`config.mk`:
```
export PLATFORM = ihp-sg13g2
export DESIGN_NAME = button_reader
export DESIGN_NICKNAME = d
export VERILOG_FILES = /design/src/rtl/button_reader_pkg.sv /design/src/rtl/sync_2ff.sv /design/src/rtl/button_reader.sv
export SDC_FILE = /design/constraint.sdc
export NUM_CORES = 1
export LEC_CHECK = 0
export ABC_AREA = 1
export CORE_AREA = 18 18 87 90
export CTS_BUF_LIST = sg13g2_buf_16
export DETAILED_ROUTE_END_ITERATION = 6
export DIE_AREA = 0 0 105 108
export DONT_BUFFER_PORTS = 1
export HOLD_SLACK_MARGIN = 0.05
export PLACE_DENSITY = 0.75
export SLEW_MARGIN = 10
export SYNTH_ARGS = -nofsm -noshare
export SYNTH_HDL_FRONTEND = slang
export SYNTH_SLANG_ARGS = --single-unit
```
`constraint.sdc`:
```
create_clock -name clk -period 1.55 [get_ports clk]
set_input_delay 0 -clock clk [delete_from_list [all_inputs] [get_ports clk]]
set_output_delay 0 -clock clk [all_outputs]
set_load 0.005 [all_outputs]
```
`src/rtl/button_reader_pkg.sv`:
```
// Shared definitions for the pushbutton reader: FSM state type, state
// encodings and the default timing constants (10 kHz oscillator).
package button_reader_pkg;

  // 10 ms of stable samples at 10 kHz before a level change is accepted
  localparam int DEFAULT_DEBOUNCE_CYCLES   = 100;

  // 1 s of hold time at 10 kHz before a press counts as long
  localparam int DEFAULT_LONG_PRESS_CYCLES = 10000;

  // Explicit encodings so the state register is easy to read in waveforms
  localparam logic [1:0] ENC_IDLE        = 2'd0;
  localparam logic [1:0] ENC_DEB_PRESS   = 2'd1;
  localparam logic [1:0] ENC_PRESSED     = 2'd2;
  localparam logic [1:0] ENC_DEB_RELEASE = 2'd3;

  typedef enum logic [1:0] {
    ST_IDLE        = ENC_IDLE,
    ST_DEB_PRESS   = ENC_DEB_PRESS,
    ST_PRESSED     = ENC_PRESSED,
    ST_DEB_RELEASE = ENC_DEB_RELEASE
  } state_t;

  // Width needed for a counter that must be able to hold maxCount itself
  function automatic int counterWidth(input int maxCount);
    return $clog2(maxCount + 1);
  endfunction

endpackage

```
`src/rtl/sync_2ff.sv`:
```
// Two-flop synchronizer for a single asynchronous input bit.
// Both flops clear to 0 on the asynchronous active-low reset.
module sync_2ff (
  input  logic clk,
  input  logic rst_n,
  input  logic i_d,
  output logic o_q
);

  logic r_meta;
  logic r_sync;

  // First flop may go metastable; second flop gives it a full cycle to settle
  always_ff @(posedge clk or negedge rst_n) begin
    if (!rst_n) begin
      r_meta <= 1'b0;
      r_sync <= 1'b0;
    end else begin
      r_meta <= i_d;
      r_sync <= r_meta;
    end
  end

  assign o_q = r_sync;

endmodule

```
`src/rtl/button_reader.sv`:
```
// Pushbutton reader: synchronizes a raw button, debounces both edges,
// measures hold time and reports each completed press as a short/long
// event through a valid/ack holding register.
// Optional feature macro: BUTTON_READER_OVERRUN_FLAG_EN adds a sticky
// evt_overrun output that records an event dropped while one was pending.
module button_reader
  import button_reader_pkg::*;
#(
  parameter int DEBOUNCE_CYCLES   = DEFAULT_DEBOUNCE_CYCLES,
  parameter int LONG_PRESS_CYCLES = DEFAULT_LONG_PRESS_CYCLES
) (
  input  logic clk,
  input  logic rst_n,
  input  logic btn_in,
  output logic btn_level,
  output logic press_active,
  output logic evt_valid,
  output logic evt_long,
  input  logic evt_ack
`ifdef BUTTON_READER_OVERRUN_FLAG_EN
  ,
  output logic evt_overrun
`endif
);

  localparam int DW = counterWidth(DEBOUNCE_CYCLES);
  localparam int HW = counterWidth(LONG_PRESS_CYCLES);

  localparam logic [DW-1:0] DB_LAST  = DW'(DEBOUNCE_CYCLES - 1);
  localparam logic [DW-1:0] DB_ONE   = DW'(1);
  localparam logic [DW-1:0] DB_ZERO  = '0;
  localparam logic [HW-1:0] HOLD_MAX = HW'(LONG_PRESS_CYCLES);
  localparam logic [HW-1:0] HOLD_ONE = HW'(1);
  localparam logic [HW-1:0] HOLD_ZERO = '0;

  // Parameter sanity: the debounce window needs at least one sample and a
  // long press must outlast the debounce window to be meaningful.
  generate
    if (DEBOUNCE_CYCLES < 1) begin : g_badDebounce
      $error("button_reader: DEBOUNCE_CYCLES must be >= 1");
    end
    if (LONG_PRESS_CYCLES <= DEBOUNCE_CYCLES) begin : g_badLongPress
      $error("button_reader: LONG_PRESS_CYCLES must exceed DEBOUNCE_CYCLES");
    end
  endgenerate

  // Synchronized button; the FSM never looks at btn_in directly
  logic w_sync;

  state_t r_state;
  state_t w_nextState;

  logic [DW-1:0] r_dbCount;
  logic [DW-1:0] w_dbCountNext;
  logic [HW-1:0] r_holdCount;
  logic [HW-1:0] w_holdCountNext;
  logic [HW-1:0] w_holdInc;
  logic          r_btnLevel;
  logic          w_btnLevelNext;

  // Completed-press strobe and its class, both valid for one cycle
  logic w_evtFire;
  logic w_evtLongNew;

  logic r_evtValid;
  logic r_evtLong;

  sync_2ff u_sync (
    .clk   (clk),
    .rst_n (rst_n),
    .i_d   (btn_in),
    .o_q   (w_sync)
  );

  // Hold counter saturates so very long presses can never wrap back to short
  assign w_holdInc    = (r_holdCount == HOLD_MAX) ? r_holdCount : (r_holdCount + HOLD_ONE);
  assign w_evtLongNew = (r_holdCount == HOLD_MAX);

  // Next-state and counter update logic for the debounce/hold FSM
  always_comb begin
    w_nextState     = r_state;
    w_dbCountNext   = r_dbCount;
    w_holdCountNext = r_holdCount;
    w_btnLevelNext  = r_btnLevel;
    w_evtFire       = 1'b0;

    case (r_state)
      ST_IDLE: begin
        if (w_sync) begin
          w_nextState   = ST_DEB_PRESS;
          w_dbCountNext = DB_ZERO;
        end
      end

      ST_DEB_PRESS: begin
        if (!w_sync) begin
          w_nextState = ST_IDLE;
        end else if (r_dbCount == DB_LAST) begin
          w_nextState     = ST_PRESSED;
          w_btnLevelNext  = 1'b1;
          w_holdCountNext = HOLD_ZERO;
        end else begin
          w_dbCountNext = r_dbCount + DB_ONE;
        end
      end

      ST_PRESSED: begin
        w_holdCountNext = w_holdInc;
        if (!w_sync) begin
          w_nextState   = ST_DEB_RELEASE;
          w_dbCountNext = DB_ZERO;
        end
      end

      ST_DEB_RELEASE: begin
        // A release glitch keeps the hold time accumulated so far
        w_holdCountNext = w_holdInc;
        if (w_sync) begin
          w_nextState = ST_PRESSED;
        end else if (r_dbCount == DB_LAST) begin
          w_nextState    = ST_IDLE;
          w_btnLevelNext = 1'b0;
          w_evtFire      = 1'b1;
        end else begin
          w_dbCountNext = r_dbCount + DB_ONE;
        end
      end

      default: begin
        w_nextState = ST_IDLE;
      end
    endcase
  end

  // FSM state, counters and debounced level register
  always_ff @(posedge clk or negedge rst_n) begin
    if (!rst_n) begin
      r_state     <= ST_IDLE;
      r_dbCount   <= DB_ZERO;
      r_holdCount <= HOLD_ZERO;
      r_btnLevel  <= 1'b0;
    end else begin
      r_state     <= w_nextState;
      r_dbCount   <= w_dbCountNext;
      r_holdCount <= w_holdCountNext;
      r_btnLevel  <= w_btnLevelNext;
    end
  end

  // Event holding register: load when empty or being acked, else drop new event
  always_ff @(posedge clk or negedge rst_n) begin
    if (!rst_n) begin
      r_evtValid <= 1'b0;
      r_evtLong  <= 1'b0;
    end else if (w_evtFire && (!r_evtValid || evt_ack)) begin
      r_evtValid <= 1'b1;
      r_evtLong  <= w_evtLongNew;
    end else if (r_evtValid && evt_ack) begin
      r_evtValid <= 1'b0;
    end
  end

`ifdef BUTTON_READER_OVERRUN_FLAG_EN
  logic r_evtOverrun;

  // Sticky record that a completed press was lost because nobody acked in time
  always_ff @(posedge clk or negedge rst_n) begin
    if (!rst_n) begin
      r_evtOverrun <= 1'b0;
    end else if (w_evtFire && r_evtValid && !evt_ack) begin
      r_evtOverrun <= 1'b1;
    end
  end

  assign evt_overrun = r_evtOverrun;
`else
  // Without the overrun flag a press completed while an event is still
  // pending is simply discarded by the holding register above.
`endif

  assign btn_level    = r_btnLevel;
  assign press_active = (r_state != ST_IDLE);
  assign evt_valid    = r_evtValid;
  assign evt_long     = r_evtLong;

endmodule

```
### Word level (Yosys, flattened, before mapping)

Index checks and enable logic that the tools add are counted.

| cells by class | value |
|---|---|
| divide/modulo/power cells | 0 |
| reductions and logical operators | 14 |
| bitwise gates (word level) | 0 |
| equality and inequality tests | 14 |
| shift operators | 0 |
| mux-type cells | 27 |
| multipliers | 0 |
| $lt $le $gt $ge | 0 |
| add/subtract/negate cells | 2 |

Operators with widths:

| cell | number |
|---|---|
| 14-bit two-way mux | 3 |
| 7-bit two-way mux | 5 |
| 14-bit one-hot mux with 2 select lines | 1 |
| 7-bit one-hot mux with 4 select lines | 1 |
| 14-bit by 1-bit adder with 14-bit output, second input constant | 1 |
| 14-bit equality test, second input constant | 1 |
| 2-bit two-way mux | 6 |
| 4-bit AND reduction | 3 |
| 2-bit inequality test, second input constant | 5 |
| 1-bit two-way mux | 9 |
| 2-bit one-hot mux with 4 select lines | 1 |
| 2-bit nonzero test | 4 |
| 7-bit by 1-bit adder with 7-bit output, second input constant | 1 |
| 7-bit equality test, second input constant | 1 |
| 5-bit AND reduction | 1 |
| 2-bit equality test, second input constant | 2 |
| 2-bit by 1-bit inequality test with 1-bit output, second input constant | 2 |
| 3-bit by 2-bit inequality test with 1-bit output, second input constant | 1 |
| 3-bit inequality test, second input constant | 1 |
| 2-bit by 1-bit equality test with 1-bit output, second input constant | 1 |
| 1-bit logical AND | 2 |
| 2-bit zero test | 1 |
| 1-bit one-hot mux with 2 select lines | 1 |
| 2-bit OR reduction | 1 |
| other kinds (2) | 2 |

| word-level totals | value |
|---|---|
| input bits | 4 |
| word-level logic and storage cells | 65 |
| register bits | 28 |
| bits in writable memories | 0 |
| bits in read-only memories | 0 |
| bits in latches | 0 |
| memories kept | 0 |

### Longest topological paths before layout

Gate-level depths: netlist of the first run.

| depth | value |
|---|---|
| word-level depth | 6 |
| mapped depth | 12 |
| depth with buffers taken out | 12 |

### By module

From an unflattened synthesis of the first run, not the netlist that was laid out.

| unflattened totals | value |
|---|---|
| cell total of the unflattened synthesis | 166 |
| area, all modules | 2552.9 µm² |

By module, submodules not included:

| module | cells each | area each (µm²) | seq. area each (µm²) | times used |
|---|---|---|---|---|
| button_reader | 164 | 2454.9 | 1273.7 | 1 |
| sync_2ff | 2 | 98.0 | 98.0 | 1 |

### Worst setup path before layout of the first run

No wires, ideal clock.

| timing | value |
|---|---|
| kind | register to register |
| from | register r_state[0] |
| to | register r_holdCount[13] |
| data arrival time | 1.175 ns |
| data required time | 1.431 ns |
| slack | 0.256 ns |
| stages on the path, launching flop included | 10 |
| cell sequence | dfrbpq_1 > nand2_2 > nor2_2 > nand4_1 > nand2_2 > nand4_1 > nor3_2 > nand2_2 > nand2b_2 > nor2b_2 |

| between the ends | value |
|---|---|
| cells in the longest elaborated chain, start to end | 4 |
| elaborated cells between the ends (all ways) | 10 |

RTL lines:

| item | RTL line | RTL |
|---|---|---|
| from (decl) | button_reader.sv:50 | `state_t r_state;` |
| from (signal assigned) | button_reader.sv:143 | `r_state <= w_nextState;` |
| 2-bit equality test | button_reader.sv:87 | `case (r_state)` |
| 2-bit OR reduction (no source line) | - |  |
| 2-bit inequality test (no source line) / 2-bit nonzero test (equally long branches) | - |  |
| 4-bit AND reduction (no source line) | - |  |
| to (signal assigned) | button_reader.sv:145 | `r_holdCount <= w_holdCountNext;` |
| to (decl) | button_reader.sv:55 | `logic [HW-1:0] r_holdCount;` |

Several ways; a longest one is shown, not always the timed one.
A chain may end at the register's enable or synchronous reset.

### Worst setup path in the final report of the first run

Same ends and word-level chain as after synthesis.

==> results of run 1 <==
per-stage QoR:
stage	instances	utilization [%]	total power [W]	instance area, µm²
after CTS	176	59.9	0.00174	2800
after floorplan	167	-	0.00105	2520
after global routing	182	60.9	0.00178	2840
after global placement	168	54.0	0.00106	2520
after detailed placement	168	54.0	0.00106	2520
final	182	60.9	0.00173	2840
cells in the final DEF, fill, tap and decap left out, types with 4 or more instances in the layout:
| master | synthesis | layout |
|---|---|---|
| dfrbpq_1 | 28 | 28 |
| nor2_1 | 27 | 27 |
| inv_1 | 26 | 26 |
| nand2_1 | 21 | 21 |
| nor3_1 | 16 | 16 |
| buf_1 | 0 | 8 |
| o21ai_1 | 7 | 7 |
| a21oi_1 | 8 | 7 |
| nand4_1 | 6 | 6 |
| buf_16 | 0 | 5 |
| nand2_2 | 4 | 4 |
registers in the layout, summed over array words and instances, names as in the netlist:
register / flops
btn_level: 1
u_sync.o_q: 1
u_sync.r_meta: 1
r_dbCount: 7
r_state: 2
evt_valid: 1
evt_long: 1
r_holdCount: 14
worst register-to-register path, stage by stage (launching register included):
cell and delay, ns:
dfrbpq_1 0.24, nand2_2 0.07, nor2_2 0.09, nand4_1 0.18
nand2_2 0.13, nand4_1 0.19, nor3_2 0.19, nand2_2 0.09
nand2b_2 0.04, nor2b_2 0.09
area by class of cell:
class	instances	area, µm²	share of cell area, %
flip-flops and latches	28	1370	48.2
multi-input cells	109	976	34.3
clock buffers	5	227	7.97
inverters	29	163	5.74
repair buffers	11	107	3.76
what timing repair did:
item,4_1_cts,5_1_grt
hold endpoints to repair,30,0
setup endpoints to repair,0,3
hold buffers,3,0
gates resized for setup,0,1
setup buffers,0,1
worst max-delay path by stage:
| stage | start | endpoint | slack (ns) | cells past startpoint |
|---|---|---|---|---|
| 5_1_grt | r_state[0] | r_holdCount[13] | -0.0002 | 9 |
| 6_report | r_state[0] | r_holdCount[13] | 0.13 | 9 |
| 3_5_place_dp | r_state[0] | r_holdCount[13] | 0.12 | 9 |
| 3_3_place_gp | r_state[0] | r_holdCount[13] | 0.17 | 9 |
| 4_1_cts | r_state[0] | r_holdCount[13] | 0.1 | 9 |
| 2_1_floorplan | r_state[0] | r_holdCount[13] | 0.26 | 9 |
layer usage:
metal | global-route usage (%) | up-vias | wire (µm)
Metal3 | 6.81 | 32 | 1500
Metal2 | 14.0 | 488 | 2140
Metal5 | 0 | - | 0
Metal1 | - | 596 | -
Metal4 | 0 | 0 | 173
power breakdown:
| part | internal (W) | switching (W) |
|---|---|---|
| sequential | 0.00101 | 0.0000129 |
| combinational | 0.0000196 | 0.0000328 |
| clock | 0.000469 | 0.000189 |
| total | 0.00150 | 0.000235 |
logic make-up after synthesis:
| logic type | share of synthesized area (%) |
|---|---|
| xor+xnor | 1.15 |
| compound gates | 6.48 |
| buf+inv | 7.06 |
| mux | 0.720 |
| simple gates | 30.2 |
| flops | 54.4 |
==> impl_metrics.json, run 1 <==
{
  "rows": 18,
  "io_pins": 8,
  "ys_warn_count": 1,
  "tns_ns": 0,
  "die_w_um": 105,
  "clk_pin_slew_worst_paths_ns": 0.02,
  "synth.distinct_cells": 23,
  "cp_cell_sequence": "nand2_2, nor2_2, nand4_1, nand2_2, nand4_1, nor3_2, nand2_2, nand2b_2, nor2b_2",
  "yosysSeqAreaShare_pct": 54.4,
  "clock_sinks": 28,
  "slew-limit-headroom_pct": 85.4,
  "cts_tree": "built",
  "area_growth_pct": 12.9,
  "cts_root_buf": "buf_16",
  "required_ns": 1.57,
  "period_minus_slack_ns": 1.42,
  "crit_slowest_cell": "dfrbpq_1",
  "via_per_inst": 6.13,
  "drt-total-wl_um": 3820,
  "yosysTopAreaCell": "dfrbpq_1",
  "reg2reg_depth": 9,
  "clock_path_buffers": 2,
  "clock_latency_ns": 0.13,
  "finalHoldViolCount": 0,
  "routedWlPerCell_um": 21.0,
  "synth_cells": 167,
  "setup_viol": 0,
  "yosys-top-cells-area": "dfrbpq_1, nor2_1, nand2_1",
  "maxCapViolations": 0,
  "skew_ns": 0.00170,
  "nWellTaps": 0,
  "antenna_cells": 0,
  "port_buffers": 0,
  "arrival_ns": 1.44,
  "crit_path_start_kind": "flop",
  "syn_area_mm2": 0.00252,
  "drive_gt1_share_pct": 9.89,
  "reg2reg_to": "r_holdCount[13]",
  "tightest_slew_ns": 0.366,
  "dpl.hpwl_um": 2700,
  "fill_cells": 236,
  "drv_slew": 0,
  "status": "complete, no violations",
  "cts_buffers": 5,
  "yosysMostFrequentCell": "dfrbpq_1",
  "fin_crit_sh_pct": 91.9,
  "syn-num-nets": 171,
  "pre_cts_slack_ns": 0.119,
  "globalplace.congestion": 0.465,
  "start_util_pct": 54.0,
  "vdd_drop_max_uv": 5080,
  "ant_nets": 0,
  "worst_path_dominant_cell_family": "simple AND/OR/NAND/NOR gates",
  "dr.first_iter.drc_count": 82,
  "hold_depth": 0,
  "setup_slack_ns": 0.126,
  "cp_num_buf_inv": 0,
  "whs_ns": 0.193,
  "nets": 188,
  "core_area_mm2": 0.00467,
  "drc": 0,
  "route.vias.total": 1116,
  "yosys-top-cells-count": "dfrbpq_1, nor2_1, inv_1",
  "r2r_slack_ns": 0.13,
  "slowest_delay_ns": 0.24,
  "synth_top_area_share_pct": 54.4,
  "cp_max_fo": 7,
  "hp-start": "u_sync.r_meta",
  "crit_type": "reg2reg",
  "min_to": "u_sync.o_q",
  "synth_ff_type": "dfrbpq_1",
  "die_y_um": 108,
  "ys_ff_latch": 28,
  "regToRegStartpoint": "r_state[0]",
  "hold_class": "reg2reg",
  "first_global_vias": 1073,
  "grt_max_degree": 29,
  "leakage_nw": 132,
  "drtPass1Iterations": 4,
  "overflow": 0,
  "antenna_found_initial": 0,
  "crit_path_end_kind": "flop",
  "grt_pass1_wl_um": 6290,
  "fmax_ghz": 0.702,
  "dieArea_mm2": 0.0113,
  "drv_fanout": 0,
  "power_density_mw_per_mm2": 608,
  "htreeDepth": 2,
  "syn_area_per_cell_um2": 15.1,
  "grt_usage_pct": 5.01,
  "crit_path_frequent_cell": "nand2_2"
}
No activity file was read; power rests on OpenSTA's default activity.
==> run 2, diff against run 1 <==
--- a/config.mk
+++ b/config.mk
@@ -7,12 +7,11 @@
 export LEC_CHECK = 0
 export ABC_AREA = 1
 export CORE_AREA = 18 18 87 90
-export CTS_BUF_LIST = sg13g2_buf_16
 export DETAILED_ROUTE_END_ITERATION = 6
 export DIE_AREA = 0 0 105 108
 export DONT_BUFFER_PORTS = 1
 export HOLD_SLACK_MARGIN = 0.05
-export PLACE_DENSITY = 0.75
+export PLACE_DENSITY = 0.82
 export SLEW_MARGIN = 10
 export SYNTH_ARGS = -nofsm -noshare
 export SYNTH_HDL_FRONTEND = slang
==> run 2 against run 1 <==
First-iteration DRC count rose by 27%. Total power fell by 27%. Clock power fell by 69%. Register-to-register slack improved by 0.07 ns. Largest cell class unchanged. Largest power group unchanged.
==> impl_metrics.json, run 2 (synthesis gave the netlist of run 1 again) <==
{
  "status": "complete, no violations",
  "period_minus_slack_ns": 1.35,
  "drtPass1Iterations": 4,
  "die_w_um": 105,
  "cp_num_buf_inv": 2,
  "grt_max_degree": 29,
  "dpl.hpwl_um": 2620,
  "io_pins": 8,
  "via_per_inst": 6.10,
  "antenna_cells": 0,
  "port_buffers": 0,
  "wl_metal2_um": 2090,
  "ant_nets": 0,
  "core_area_mm2": 0.00467,
  "drive_gt1_share_pct": 9.84,
  "routedWlPerCell_um": 20.3,
  "start_util_pct": 54.0,
  "cp_cell_sequence": "inv_2, nand2_1, nor2_2, nand4_1, buf_2, nand2_2, nand4_1, nor3_2, nand2_2, nand2b_2, nor2b_2",
  "tns_ns": 0,
  "drv_fanout": 0,
  "metal4_wirelength_um": 161,
  "rsz0062_at_grt": "false",
  "slowest_delay_ns": 0.22,
  "route.metal3.wl_um": 1470,
  "fmax_ghz": 0.739,
  "maxCapViolations": 0,
  "arrival_ns": 1.45,
  "clock_latency_ns": 0.20,
  "grt_usage_pct": 4.79,
  "setup_slack_ns": 0.196,
  "clk_pin_slew_worst_paths_ns": 0.08,
  "slew-limit-headroom_pct": 85.9,
  "leakage_nw": 135,
  "dieArea_mm2": 0.0113,
  "cts_root_buf": "buf_2",
  "largest_reg_flops": 14,
  "drt-total-wl_um": 3720,
  "crit_path_end_kind": "flop",
  "drc": 0,
  "htreeDepth": 2,
  "first_global_vias": 1088,
  "nets": 189,
  "crit_path_start_kind": "flop",
  "hold_class": "in2reg",
  "fin_crit_sh_pct": 87.3,
  "final_cell_mix": "dfrbpq_1, nor2_1, inv_1",
  "post_cts_resized": 0,
  "required_ns": 1.64,
  "tightest_slew_ns": 0.353,
  "cts_buffers": 5,
  "drv_slew": 0,
  "fill_cells": 257,
  "crit_slowest_cell": "dfrbpq_1",
  "dr.first_iter.drc_count": 104,
  "skew_ns": 0.00895,
  "cts_tree": "built",
  "area_growth_pct": 5.83,
  "clock_path_buffers": 2,
  "nWellTaps": 0,
  "worst_path_dominant_cell_family": "simple AND/OR/NAND/NOR gates",
  "crit_type": "reg2reg",
  "setup_viol": 0,
  "rows": 18,
  "reg.largest.list": "r_holdCount (14), r_dbCount (7), r_state (2)",
  "pre_cts_slack_ns": 0.132,
  "die_y_um": 108,
  "route.vias.total": 1117,
  "largest-register": "r_holdCount",
  "cp_max_fo": 7,
  "globalplace.congestion": 0.454,
  "antenna_found_initial": 0,
  "finalHoldViolCount": 0,
  "clock_sinks": 28,
  "final_common_cell": "dfrbpq_1",
  "power_density_mw_per_mm2": 472,
  "overflow": 0,
  "vdd_drop_max_uv": 3820,
  "grt_pass1_wl_um": 6110
}
==> run 2: layer usage <==
metal,up-vias,GRT usage [%],share of wire (%)
Metal5,-,0,0
Metal4,0,0.123,4.3
Metal3,27,6.71,39
Metal2,500,13.0,56
Metal1,590,-,-
==> run 2: area by class of cell <==
class	instances	area (µm²)	area share [%]
timing repair buffer	12	116	4.35
inverter	29	163	6.12
clock buffer	5	45.4	1.70
multi-input combinational	109	971	36.4
sequential	28	1370	51.4
==> run 2: stage by stage <==
step / utilization [%] / area (µm²) / power [W] / instances / hold WS (ns)
2_1_floorplan: - / 2520 / 0.00105 / 167 / 0.0322
3_3_place_gp: 54.1 / 2530 / 0.00106 / 169 / 0.0325
3_5_place_dp: 54.1 / 2530 / 0.00106 / 169 / 0.0325
4_1_cts: 56.1 / 2620 / 0.00126 / 177 / 0.177
5_1_grt: 57.1 / 2670 / 0.00130 / 183 / 0.161
6_report: 57.1 / 2670 / 0.00126 / 183 / 0.189
==> run 2: timing repair <==
item,in CTS,in global routing
hold endpoints to repair,31,0
hold buffers,3,0
setup buffers,0,2
endpoints found under the setup margin,0,4
==> run 2: final timing paths <==
| kind | startpoint | end | slack [ns] | cells after the start |
|---|---|---|---|---|
| worst min-delay path | btn_in | u_sync.r_meta | 0.19 | 1 |
| worst max register to register | r_dbCount[3] | r_holdCount[13] | 0.20 | 11 |
| min in group asynchronous | rst_n | r_holdCount[4] | 0.49 | 2 |
| worst max-delay path | r_dbCount[3] | r_holdCount[13] | 0.20 | 11 |
| max in group asynchronous | rst_n | r_holdCount[8] | 0.77 | 3 |
| worst min register to register | u_sync.r_meta | u_sync.o_q | 0.20 | 0 |
==> run 2: where the power goes <==
group / switching (W) / total, W / internal [W]
Clock: 0.000138 / 0.000203 / 0.0000652
Sequential: 0.0000126 / 0.00100 / 0.000992
Combinational: 0.0000313 / 0.0000508 / 0.0000195
Total: 0.000182 / 0.00126 / 0.00108
